<file path="src/rtl/enc_pkg.sv">
// Shared types and helpers for the encoder8to3_queue request encoder.
package enc_pkg;

    localparam int INPUTS_DEFAULT = 8;

    typedef enum logic [0:0] {
        IDLE = 1'b0,
        HOLD = 1'b1
    } enc_state_t;

    // Clearing the lowest set bit leaves a nonzero value only if two or more bits were set.
    function automatic logic more_than_one(input logic [15:0] vec);
        return ((vec & (vec - 16'd1)) != 16'd0);
    endfunction

endpackage

</file>
<file path="src/rtl/prio_pick.sv">
// Combinational request picker: fixed highest-index priority, or a round-robin
// search upward from a start pointer with wrap-around.
module prio_pick #(
    parameter int   INPUTS      = 8,
    parameter int   IDX_W       = $clog2(INPUTS),
    parameter logic ROUND_ROBIN = 1'b0
) (
    input  logic [INPUTS-1:0] vec_i,
    input  logic [IDX_W-1:0]  start_i,
    output logic [IDX_W-1:0]  idx_o,
    output logic              found_o
);

    logic [IDX_W-1:0] pick_s;
    logic [IDX_W-1:0] pos_s;

    assign found_o = |vec_i;
    assign idx_o   = pick_s;

    generate
        if (ROUND_ROBIN) begin : g_rr
            // Scan from farthest to nearest so the first set bit at or above start_i wins.
            always_comb begin
                pick_s = {IDX_W{1'b0}};
                pos_s  = {IDX_W{1'b0}};
                for (int k = INPUTS - 1; k >= 0; k--) begin
                    pos_s  = start_i + IDX_W'(k);
                    pick_s = vec_i[pos_s] ? pos_s : pick_s;
                end
            end
        end else begin : g_fixed
            // Ascending scan: the highest set index is the last one to be taken.
            always_comb begin
                pick_s = {IDX_W{1'b0}};
                pos_s  = start_i;
                for (int i = 0; i < INPUTS; i++) begin
                    pick_s = vec_i[i] ? IDX_W'(i) : pick_s;
                end
            end
        end
    endgenerate

endmodule

</file>
<file path="src/rtl/encoder8to3_queue.sv">
// Registered priority encoder with sticky request capture and a valid/ready output.
// Define ENC_ROUND_ROBIN_EN for a round-robin pick; otherwise highest index wins.
module encoder8to3_queue
    import enc_pkg::*;
#(
    parameter int INPUTS = INPUTS_DEFAULT,
    parameter int IDX_W  = $clog2(INPUTS)
) (
    input  logic              clk,
    input  logic              rst,
    input  logic [INPUTS-1:0] req,
    output logic [IDX_W-1:0]  idx,
    output logic              valid,
    input  logic              ready,
    output logic              multi,
    output logic [INPUTS-1:0] pending
);

    enc_state_t        state_q, state_d;
    logic [INPUTS-1:0] pending_q, pending_d;
    logic [INPUTS-1:0] clr_s;
    logic [IDX_W-1:0]  idx_q, idx_d;
    logic              valid_q, valid_d;
    logic              multi_q, multi_d;
    logic [IDX_W-1:0]  pick_idx_s;
    logic              pick_found_s;
    logic [IDX_W-1:0]  start_s;
    logic              load_s;
    logic              handshake_s;
    logic [15:0]       pend_ext_s;

`ifdef ENC_ROUND_ROBIN_EN
    localparam logic RR_SEL = 1'b1;
    logic [IDX_W-1:0] ptr_q, ptr_d;
    assign start_s = ptr_q;
`else
    localparam logic RR_SEL = 1'b0;
    assign start_s = {IDX_W{1'b0}};
`endif

    prio_pick #(
        .INPUTS      (INPUTS),
        .IDX_W       (IDX_W),
        .ROUND_ROBIN (RR_SEL)
    ) u_pick (
        .vec_i   (pending_q),
        .start_i (start_s),
        .idx_o   (pick_idx_s),
        .found_o (pick_found_s)
    );

    // Next-state, load decision and pending-bit bookkeeping.
    always_comb begin
        state_d     = state_q;
        idx_d       = idx_q;
        multi_d     = multi_q;
        load_s      = 1'b0;
        handshake_s = valid_q & ready;
        pend_ext_s  = 16'd0;
        pend_ext_s[INPUTS-1:0] = pending_q;

        case (state_q)
            IDLE: begin
                if (pick_found_s) begin
                    load_s  = 1'b1;
                    state_d = HOLD;
                end else begin
                    state_d = IDLE;
                end
            end
            HOLD: begin
                if (handshake_s) begin
                    if (pick_found_s) begin
                        load_s  = 1'b1;
                        state_d = HOLD;
                    end else begin
                        state_d = IDLE;
                    end
                end else begin
                    state_d = HOLD;
                end
            end
            default: begin
                state_d = IDLE;
            end
        endcase

        if (load_s) begin
            idx_d   = pick_idx_s;
            multi_d = more_than_one(pend_ext_s);
            clr_s   = {{(INPUTS-1){1'b0}}, 1'b1} << pick_idx_s;
        end else begin
            clr_s   = {INPUTS{1'b0}};
        end

        // A request arriving on its own clear edge re-sets the bit.
        pending_d = (pending_q & ~clr_s) | req;
        valid_d   = (state_d == HOLD);
    end

`ifdef ENC_ROUND_ROBIN_EN
    // Pointer sits one past the most recently loaded index.
    always_comb begin
        if (load_s) begin
            ptr_d = pick_idx_s + {{(IDX_W-1){1'b0}}, 1'b1};
        end else begin
            ptr_d = ptr_q;
        end
    end

    // Round-robin pointer register.
    always_ff @(posedge clk) begin
        if (rst) begin
            ptr_q <= {IDX_W{1'b0}};
        end else begin
            ptr_q <= ptr_d;
        end
    end
`endif

    // Output and request-capture registers.
    always_ff @(posedge clk) begin
        if (rst) begin
            state_q   <= IDLE;
            pending_q <= {INPUTS{1'b0}};
            idx_q     <= {IDX_W{1'b0}};
            valid_q   <= 1'b0;
            multi_q   <= 1'b0;
        end else begin
            state_q   <= state_d;
            pending_q <= pending_d;
            idx_q     <= idx_d;
            valid_q   <= valid_d;
            multi_q   <= multi_d;
        end
    end

    assign idx     = idx_q;
    assign valid   = valid_q;
    assign multi   = multi_q;
    assign pending = pending_q;

endmodule
</file>
<file path="config.mk">
export PLATFORM = ihp-sg13g2
export DESIGN_NAME = encoder8to3_queue
export DESIGN_NICKNAME = d
export VERILOG_FILES = /design/src/rtl/enc_pkg.sv /design/src/rtl/prio_pick.sv /design/src/rtl/encoder8to3_queue.sv
export SDC_FILE = /design/constraint.sdc
export NUM_CORES = 1
export LEC_CHECK = 0
export ABC_AREA = 1
export CORE_AREA = 18 18 81 84
export DETAILED_ROUTE_END_ITERATION = 6
export DIE_AREA = 0 0 99 102
export DONT_BUFFER_PORTS = 1
export GPL_TIMING_DRIVEN = 0
export RECOVER_POWER = 100
export SLEW_MARGIN = 20
export SYNTH_ARGS = -nofsm -noshare
export SYNTH_HDL_FRONTEND = slang
export SYNTH_SLANG_ARGS = --single-unit
</file>
<file path="constraint.sdc">
create_clock -name clk -period 1.1 [get_ports clk]
set_clock_uncertainty 0.15 [all_clocks]
set_input_delay 0.055 -clock clk [delete_from_list [all_inputs] [get_ports clk]]
set_output_delay 0.055 -clock clk [all_outputs]
set_load 0.02 [all_outputs]
</file>
==> results_dict.tcl, run 1 <==
set metrics [dict create \
    run_status "complete, but fails checks" \
    violations "negative setup slack" \
    pwr-share-seq_pct 69.7 \
    numClockSinks 13 \
    cts-root-to-sink-buffers 2 \
    setup_ws_ps -31.43 \
    drc_errors 0 \
    die_width_um 99 \
    final_core_utilization_pct 42.58 \
    io_buffers 0 \
    grt.metal2_usage_pct 10.77 \
    netSwitchingPower_uw 235.2 \
    tap_cells 0 \
    core_region_area_um2 4010 \
    ir_worst_vdd_mv 2.969 \
    report.final.hold_viol_count 0 \
    worstPathRequired_ps 1020 \
    nets 139 \
    die-area_um2 10100 \
    crit_family "simple AND/OR/NAND/NOR gates" \
    cellLeakagePower_nw 150.8 \
    worst_path_most_repeated_cell "sg13g2_nor2_2" \
    timing.critical_path.to "idx[1]" \
    power.switching_fraction_pct 22.50 \
    gp_routability_congestion 0.4722 \
    post_route_cells_drive_above_1_share_pct 28.35 \
    slew_headroom_pct 92.95 \
    timing.critical_path.arrival_ps 1050 \
    worst-r2r-cell-count 8 \
    cts.root.buffer_cell "sg13g2_buf_2" \
    post_drt_wl_per_cell_um 20.08 \
    critPathLaunch "pending[5]" \
    worst_r2r_startpoint "pending[5]" \
    timing_max_transition_violations_final 0 \
    cap_violations 0 \
    antenna_cells 0 \
    grt_setup_unrepaired "true" \
    io_pins 24 \
    worstPathCellList "nor2_2 > nand2_2 > buf_1 > nor2_2 > nor2_2 > buf_2 > o21ai_1 > a21oi_1" \
    timing_worst_slew_pin_value_ps 176.8 \
    synth.lib_cells_used.distinct 19 \
    path_depth 8 \
    row_count 17 \
    gr-usage-metal3_pct 4.942 \
    critPathKind "flip-flop to flip-flop" \
    maxClockFrequency_mhz 883.8 \
    cp_num_buf_inv 2 \
    hold-worst-slack_ps 187.6 \
    clock_tree_from_tritoncts "done" \
    netlist.top_cell.by_area "sg13g2_dfrbpq_1" \
    numCtsBuffers 3 \
    grt_start_max_net_pins 9 \
    hold_path_depth 3 \
    ff2ff_setup_slack_ps -30 \
    post-route-min-period_ps 1131 \
    synth_cells 89 \
    synth_seq_area_share_pct 49.86 \
    gr-usage-metal4_pct 0 \
    flow.area_growth_from_synthesis_pct 33.66 \
    globalRoute.totalOverflow 0 \
    internal_power_uw 810.0 \
    die_h_um 102 \
    worstHoldPathType "input pin to flip-flop" \
    worst_setup_path_start_kind "flip-flop" \
    synth_area_per_cell_um2 14.35 \
    layout_worst_path_cycle_share_pct 102.9 \
    synth.cell_area_um2 1277 \
    grt_use_total_pct 3.776 \
    slowest_delay_ps 250 \
    fanout_violations 0 \
    clkLatencyLatePin_ps 180 \
    drtIter0Drc 52 \
    combPwrFrac_pct 15.1 \
    clock_power_share_pct 15.2 \
    synth.top_cells.by_area "sg13g2_dfrbpq_1 (50%), sg13g2_a21oi_1 (9.9%), sg13g2_nand2_1 (7.4%)" \
    reg2reg_to "idx[1]" \
    grt_most_used_layer "Metal2" \
    holdCritStartpoint "req[5]" \
    path_max_fanout 6 \
    drt_wl_total_um 2550 \
    grt_antenna_before_repair 0 \
    power-per-cell-area_nw_per_um2 612.3 \
    timing.critical_path.slowest_stage_cell "sg13g2_dfrbpq_2" \
    ys_seq_elements 13 \
    routed-via-count 624 \
    clk_pin_slew_ps 80 \
    critical_path.endpoint_type "flip-flop" \
    endpoints_failing_setup 5 \
    ctsHtreeMaxLevel 1 \
    dr.pass1.iters 4 \
    yosysTopAreaCellShare_pct 49.86 \
    first_global_vias 625 \
    grt_pass1_wl_um 4017 \
    antenna_left 0 \
    yosys_warnings 1 \
    hpwlAfterDp_um 1928 \
    avgViaCountPerCell 4.913 \
    start_util_pct 31.86 \
]
flip-flops by register name, summed over array words and instances (netlist names):
register and cells:
valid 1, pending 8, multi 1, idx 3
power groups by stage:
stage | sequential [mW] | combinational (mW) | clock [mW]
6_report | 0.728 | 0.158 | 0.159
3_3_place_gp | 0.734 | 0.103 | 0
4_1_cts | 0.730 | 0.143 | 0.160
5_1_grt | 0.732 | 0.180 | 0.175
3_5_place_dp | 0.734 | 0.107 | 0
2_1_floorplan | 0.723 | 0.0883 | 0
per-layer routing:
layer	part of all wire [%]	routed length (um)	vias to the layer above
Metal5	0	0	-
Metal4	2.0	51	0
Metal3	39	982	7
Metal2	59	1516	263
Metal1	-	-	354
how the worst min path moves through the flow:
stage               slack, ps    endpoint
finish                    190  pending[5]
global route              190  pending[5]
CTS                       180  pending[7]
detailed placement          4  pending[7]
global placement            2  pending[7]
floorplan                -0.5  pending[1]
worst reg2reg max path: stages (launching register included):
cell and delay, ps:
sg13g2_dfrbpq_2 250, sg13g2_nor2_2 110, sg13g2_nand2_2 80, sg13g2_buf_1 90, sg13g2_nor2_2 70, sg13g2_nor2_2 60
sg13g2_buf_2 100, sg13g2_o21ai_1 80, sg13g2_a21oi_1 40
through the flow:
step / power, mW / area (um2) / setup TNS, ps / setup slack, ps / instances
2_1_floorplan: 0.8116 / 1364 / 0 / 47.08 / 101
3_3_place_gp: 0.8373 / 1364 / -283.8 / -88.67 / 101
3_5_place_dp: 0.8414 / 1372 / -371.2 / -94.05 / 102
4_1_cts: 1.033 / 1647 / -35.02 / -14.03 / 122
5_1_grt: 1.087 / 1707 / -949.1 / -134.1 / 127
6_report: 1.045 / 1707 / -91.09 / -31.43 / 127
cells by family (layout without fill, tap and decap cells):
logic type	count (synthesis)	after routing	share of synthesized area (%)
AOI/OAI and AO/OA	22	22	16.76
buffers and inverters	19	45	8.807
DFF	13	13	49.86
other	1	13	0.5682
and+or+nand+nor	34	34	24.01
what timing repair did:
item                                    CTS  global route
setup buffers                             5             6
pin swaps                                 5            12
endpoints found under the setup margin    9            11
hold endpoints to repair                 12             0
hold buffers                             11             0
gates resized for setup                  12             6
synth_stat cells, drive strengths merged:
| master | count |
|---|---|
| nand2b | 2 |
| inv | 18 |
| nor3 | 1 |
| nor2 | 10 |
| a21oi | 15 |
| a221oi | 1 |
| o21ai | 5 |
| nand4 | 3 |
| nand2 | 16 |
| buf | 1 |
| nor2b | 1 |
| nand3 | 1 |
| dfrbpq | 13 |
| tiehi | 1 |
| a21o | 1 |
cell type report:
type / instances / area [um2]
clock buffer: 3 / 27.22
tie: 13 / 94.35
sequential: 13 / 651.4
fill: 260 / 2302
timing repair buffer: 22 / 261.3
inverter: 18 / 107.1
clock inverter: 1 / 5.443
buffer: 1 / 9.072
multi-input combinational: 56 / 551.6
cells in the final DEF, fill, tap and decap left out:
cell,Yosys,final
sg13g2_a21oi_1,14,11
sg13g2_a221oi_1,1,1
sg13g2_nor2b_2,1,1
sg13g2_nor2_1,5,5
sg13g2_nor3_2,1,1
sg13g2_nand3_1,1,1
sg13g2_dfrbpq_1,13,5
sg13g2_nand2_2,3,7
sg13g2_dfrbpq_2,0,8
sg13g2_a21o_1,1,1
sg13g2_buf_1,0,10
sg13g2_o21ai_1,5,5
sg13g2_inv_2,3,5
sg13g2_nand4_1,3,3
sg13g2_dlygate4sd3_1,0,11
sg13g2_nor2_2,5,5
sg13g2_tiehi,1,13
sg13g2_nand2b_1,2,2
sg13g2_buf_2,1,5
sg13g2_nand2_1,13,9
sg13g2_a21oi_2,1,4
sg13g2_inv_1,15,14
No activity file was read; power rests on OpenSTA's default activity.
==> inputs of run 2 (changes only) <==
- ABC_AREA: 1 -> 0
==> results_dict.tcl, run 2 <==
set metrics [dict create \
    layout_worst_path_cycle_share_pct 112.5 \
    post_route_cells_drive_above_1_share_pct 14.91 \
    critical_path.endpoint_type "flip-flop" \
    cellLeakagePower_nw 155.5 \
    first_global_vias 644 \
    synth_cells 82 \
    gr-usage-metal4_pct 0 \
    run_status "complete, but fails checks" \
    report.final.hold_viol_count 4 \
    largest_register_ff_count 8 \
    die_width_um 99 \
    core_region_area_um2 4010 \
    io_pins 24 \
    grt_use_total_pct 3.932 \
    cts-root-to-sink-buffers 2 \
    die_h_um 102 \
    ctsHtreeMaxLevel 1 \
    timing.critical_path.arrival_ps 1150 \
    cap_violations 0 \
    drc_errors 0 \
    violations "negative hold slack, negative setup slack" \
    gr-usage-metal3_pct 5.574 \
    grt_start_max_net_pins 9 \
    yosys_most_used_dff "sg13g2_dfrbpq_1" \
    routed-via-count 618 \
    fanout_violations 0 \
    timing_worst_slew_pin_value_ps 204.0 \
    numCtsBuffers 3 \
    worst_setup_path_start_kind "flip-flop" \
    numClockSinks 13 \
    yosysTopAreaCellShare_pct 51.32 \
    antenna_left 0 \
    report.power.total_mw 1.011 \
    power-per-cell-area_nw_per_um2 629.9 \
    synthMostInstantiatedCell "sg13g2_a21oi_1" \
    avgViaCountPerCell 5.421 \
    drtIter0Drc 55 \
    post_cts_hold_buffer_count 9 \
    maxClockFrequency_mhz 808.3 \
    synth_area_per_cell_um2 15.13 \
    grt_pass1_wl_um 4219 \
    grt_setup_unrepaired "true" \
    grt.metal2_usage_pct 10.67 \
    ys_top_cells_by_count "sg13g2_a21oi_1 (18), sg13g2_dfrbpq_1 (13), sg13g2_o21ai_1 (12)" \
    row_count 17 \
    antenna_cells 0 \
    dpl_worst_slack_ps -187.6 \
    globalRoute.totalOverflow 0 \
    timing_max_transition_violations_final 0 \
    hold-worst-slack_ps -62.03 \
    dr.pass1.iters 4 \
    worstHoldPathType "input pin to flip-flop" \
    clk_pin_slew_ps 80 \
    synth.top_cells.by_area "sg13g2_dfrbpq_1 (51%), sg13g2_a21oi_1 (13%), sg13g2_o21ai_1 (8.8%)" \
    ir_worst_vdd_mv 4.332 \
    layout.cells.most_common_list "sg13g2_a21oi_1 (17), sg13g2_tiehi (13), sg13g2_o21ai_1 (12)" \
    setup_ws_ps -137.2 \
    netlist.top_cell.by_area "sg13g2_dfrbpq_1" \
    path_max_fanout 7 \
    synth.lib_cells_used.distinct 18 \
    most_common_cell_after_layout_fill_and_taps_aside "sg13g2_a21oi_1" \
    post-route-min-period_ps 1237 \
    hpwlAfterDp_um 1960 \
    die-area_um2 10100 \
    worstPathRequired_ps 1010 \
    layout.filler_cells 265 \
    critPathKind "flip-flop to flip-flop" \
    tap_cells 0 \
    clock_tree_from_tritoncts "done" \
    clkLatencyLatePin_ps 170 \
    post_drt_wl_per_cell_um 22.27 \
    endpoints_failing_setup 5 \
    ys_seq_elements 13 \
    flow.area_growth_from_synthesis_pct 29.39 \
    synth.cell_area_um2 1241 \
    slew_headroom_pct 91.86 \
    drt_wl_total_um 2539 \
    grt_antenna_before_repair 0 \
    grt_most_used_layer "Metal2" \
    gp_routability_congestion 0.4880 \
    nets 126 \
    yosys_warnings 1 \
    synth_seq_area_share_pct 51.32 \
    io_buffers 0 \
    start_util_pct 30.95 \
    cts.root.buffer_cell "sg13g2_buf_2" \
]
run 2: changes by cell type in the layout (fill, tap and decap cells not counted), sizes merged, moves of 3 or more:
cell / before / now
nand2: 16 / 3
inv: 19 / 10
o21ai: 5 / 12
buf: 15 / 11
a21oi: 15 / 18
nand4: 3 / 0
nor2: 10 / 7
nor4: 0 / 3
run 2: repair_timing:
item,in CTS,in global routing
pin swaps,6,3
setup endpoints to repair,7,9
setup buffers,6,0
gates resized for setup,7,2
endpoints found under the hold margin,12,4
run 2: final cells by class:
type	instances	area (um2)	share of cell area (%)
Clock inverter	1	5.443	0.3390
Timing Repair Buffer	16	199.6	12.43
Tie cell	13	94.35	5.876
Inverter	9	48.99	3.051
Sequential cell	13	651.4	40.57
Clock buffer	3	27.22	1.695
Buffer	1	7.258	0.4520
Multi-Input combinational cell	58	571.5	35.59
run 2: path summary, 6_finish.rpt:
check	from	end	slack, ps	depth (start not counted)
max	pending[6]	pending[1]	-140	5
min	ready	pending[7]	-60	3
max reg2reg	pending[6]	pending[1]	-140	5
min reg2reg	idx[2]	idx[2]	240	2
run 2: power by group:
part | total [mW] | internal (mW) | switching, mW
clock network | 0.154 | 0.0577 | 0.0961
registers | 0.734 | 0.679 | 0.0547
logic | 0.123 | 0.0611 | 0.0623
total | 1.01 | 0.798 | 0.213
run 2: kinds of logic (layout without fill, tap and decap cells):
logic type / Yosys count / after routing / share of synthesized area (%)
simple gates: 27 / 27 / 20.61
other cells: 1 / 13 / 0.5848
buf+inv: 10 / 30 / 4.532
flops: 13 / 13 / 51.32
compound gates: 31 / 31 / 22.95
run 2: routing by layer:
layer	wire (um)	up-vias	share of wire, %
Metal3	1032	7	41
Metal5	0	-	0
Metal4	57	0	2.2
Metal1	-	344	-
Metal2	1449	267	57
run 2: worst max-delay path, cell delays in order (launching register included):
cell and delay, ps:
sg13g2_dfrbpq_2 260, sg13g2_or4_1 230, sg13g2_or3_1 170, sg13g2_or3_1 150, sg13g2_o21ai_1 100, sg13g2_a21oi_1 80
run 2: through the flow:
| step | utilization (%) | cell area (um2) | TNS [ps] | instances |
|---|---|---|---|---|
| 4_1_cts | 39.73 | 1593 | -588.9 | 114 |
| 5_1_grt | 40.05 | 1606 | -871.4 | 114 |
| 3_3_place_gp | 33.30 | 1335 | -736.7 | 94 |
| 3_5_place_dp | 33.48 | 1343 | -825.8 | 95 |
| 2_1_floorplan | - | 1335 | -156.8 | 94 |
| 6_report | 40.05 | 1606 | -450.3 | 114 |
==> inputs of run 3 (changes only) <==
- TNS_END_PERCENT: unset -> 30
==> results_dict.tcl, run 3 (synthesis gave the netlist of run 2 again) <==
set metrics [dict create \
    run_status "complete, but fails checks" \
    violations "negative hold slack, negative setup slack" \
    combPwrFrac_pct 12.2 \
    critPathKind "flip-flop to flip-flop" \
    post_route_cells_drive_above_1_share_pct 13.16 \
    grt_use_total_pct 3.932 \
    dr.pass1.iters 4 \
    routed-via-count 621 \
    path_max_fanout 7 \
    row_count 17 \
    timing_worst_slew_pin_value_ps 224.6 \
    hold-worst-slack_ps -60.45 \
    worst_setup_path_start_kind "flip-flop" \
    critical_path.endpoint_type "flip-flop" \
    drtIter0Drc 70 \
    power.switching_fraction_pct 21.08 \
    die_h_um 102 \
    worstHoldPathType "input pin to flip-flop" \
    tap_cells 0 \
    internal_power_uw 796.5 \
    ctsHtreeMaxLevel 1 \
    grt_start_max_net_pins 9 \
    timing.critical_path.arrival_ps 1150 \
    slew_headroom_pct 91.04 \
    endpoints_failing_setup 6 \
    clock_tree_from_tritoncts "done" \
    avgViaCountPerCell 5.447 \
    first_global_vias 645 \
    setup_ws_ps -138.8 \
    cts.root.buffer_cell "sg13g2_buf_2" \
    start_util_pct 30.95 \
    nets 126 \
    timing.critical_path.slowest_stage_cell "sg13g2_dfrbpq_2" \
    maxClockFrequency_mhz 807.2 \
    io_buffers 0 \
    pwr-share-seq_pct 72.6 \
    numCtsBuffers 3 \
    dpl_worst_slack_ps -187.6 \
    grt_antenna_before_repair 0 \
    final_core_utilization_pct 39.95 \
    drc_errors 0 \
    antenna_cells 0 \
    largest_register_ff_count 8 \
    timing_max_transition_violations_final 0 \
    drt_wl_total_um 2545 \
    report.power.total_mw 1.009 \
    antenna_left 0 \
    core_region_area_um2 4010 \
    flow.area_growth_from_synthesis_pct 29.09 \
    slowest_delay_ps 260 \
    hpwlAfterDp_um 1960 \
    post-route-min-period_ps 1239 \
    die_width_um 99 \
    report.final.hold_viol_count 4 \
    grt_setup_unrepaired "true" \
    fanout_violations 0 \
    layout.cells.most_common_list "sg13g2_a21oi_1 (17), sg13g2_tiehi (13), sg13g2_o21ai_1 (12)" \
    post_drt_wl_per_cell_um 22.32 \
    cap_violations 0 \
    worst_path_most_repeated_cell "sg13g2_or3_1" \
    most_common_cell_after_layout_fill_and_taps_aside "sg13g2_a21oi_1" \
    post_cts_hold_buffer_count 9 \
    cellLeakagePower_nw 155.3 \
    clkLatencyLatePin_ps 170 \
    clock_power_share_pct 15.2 \
    power-per-cell-area_nw_per_um2 630.1 \
    die-area_um2 10100 \
    cts-root-to-sink-buffers 2 \
    worstPathCellList "or4_1 > or3_1 > or3_1 > o21ai_1 > a21oi_1" \
    io_pins 24 \
    numClockSinks 13 \
    globalRoute.totalOverflow 0 \
    clk_pin_slew_ps 80 \
    worstPathRequired_ps 1010 \
    grt_pass1_wl_um 4219 \
    ir_worst_vdd_mv 4.334 \
    layout_worst_path_cycle_share_pct 112.6 \
    gp_routability_congestion 0.4880 \
    netSwitchingPower_uw 212.7 \
]
==> run 3: final cells by class <==
class	instances	area (um2)
clock inverters	1	5.443
clock buffers	3	27.22
repair buffers	16	197.8
tie cells	13	94.35
fillers	267	2408
flip-flops and latches	13	649.6
inverters	9	48.99
plain buffers	1	7.258
multi-input cells	58	571.5
==> run 3: timing repair <==
item	in CTS	in global routing
gates resized for setup	6	1
cloned	0	0
pin swaps	6	0
endpoints found under the hold margin	12	4
setup endpoints to repair	7	9
setup buffers	6	0
==> run 3: routing by layer <==
| layer | global-route usage (%) | wire length, um | up-vias |
|---|---|---|---|
| Metal5 | 0 | 0 | - |
| Metal4 | 0 | 62 | 0 |
| Metal3 | 5.574 | 1038 | 7 |
| Metal2 | 10.67 | 1444 | 272 |
| Metal1 | - | - | 342 |
==> run 3: path summary, 6_finish.rpt <==
path              start         end  slack (ps)  depth (start not counted)
max          pending[6]  pending[1]        -140                          5
min               ready  pending[7]         -60                          3
max reg2reg  pending[6]  pending[1]        -140                          5
min reg2reg      idx[1]      idx[1]         240                          2
==> run 3: critical path: cells and delay by family, from the launching register on <==
family / cells / cell delay (ps)
DFF: 1 / 260
AOI/OAI and AO/OA: 2 / 180
and+or+nand+nor: 3 / 550
==> run 3: through the flow <==
stage	TNS (ps)	instance area [um2]	cells
global placement	-736.7	1335	94
floorplan	-156.8	1335	94
detailed placement	-825.8	1343	95
finish	-469.8	1602	114
global route	-1065	1602	114
CTS	-589.8	1591	114
==> run 3: power by group through the flow <==
stage	sequential [mW]	clock (mW)	combinational, mW
global route	0.736	0.186	0.140
floorplan	0.731	0	0.0729
finish	0.733	0.153	0.123
detailed placement	0.744	0	0.0888
CTS	0.733	0.165	0.121
global placement	0.743	0	0.0851
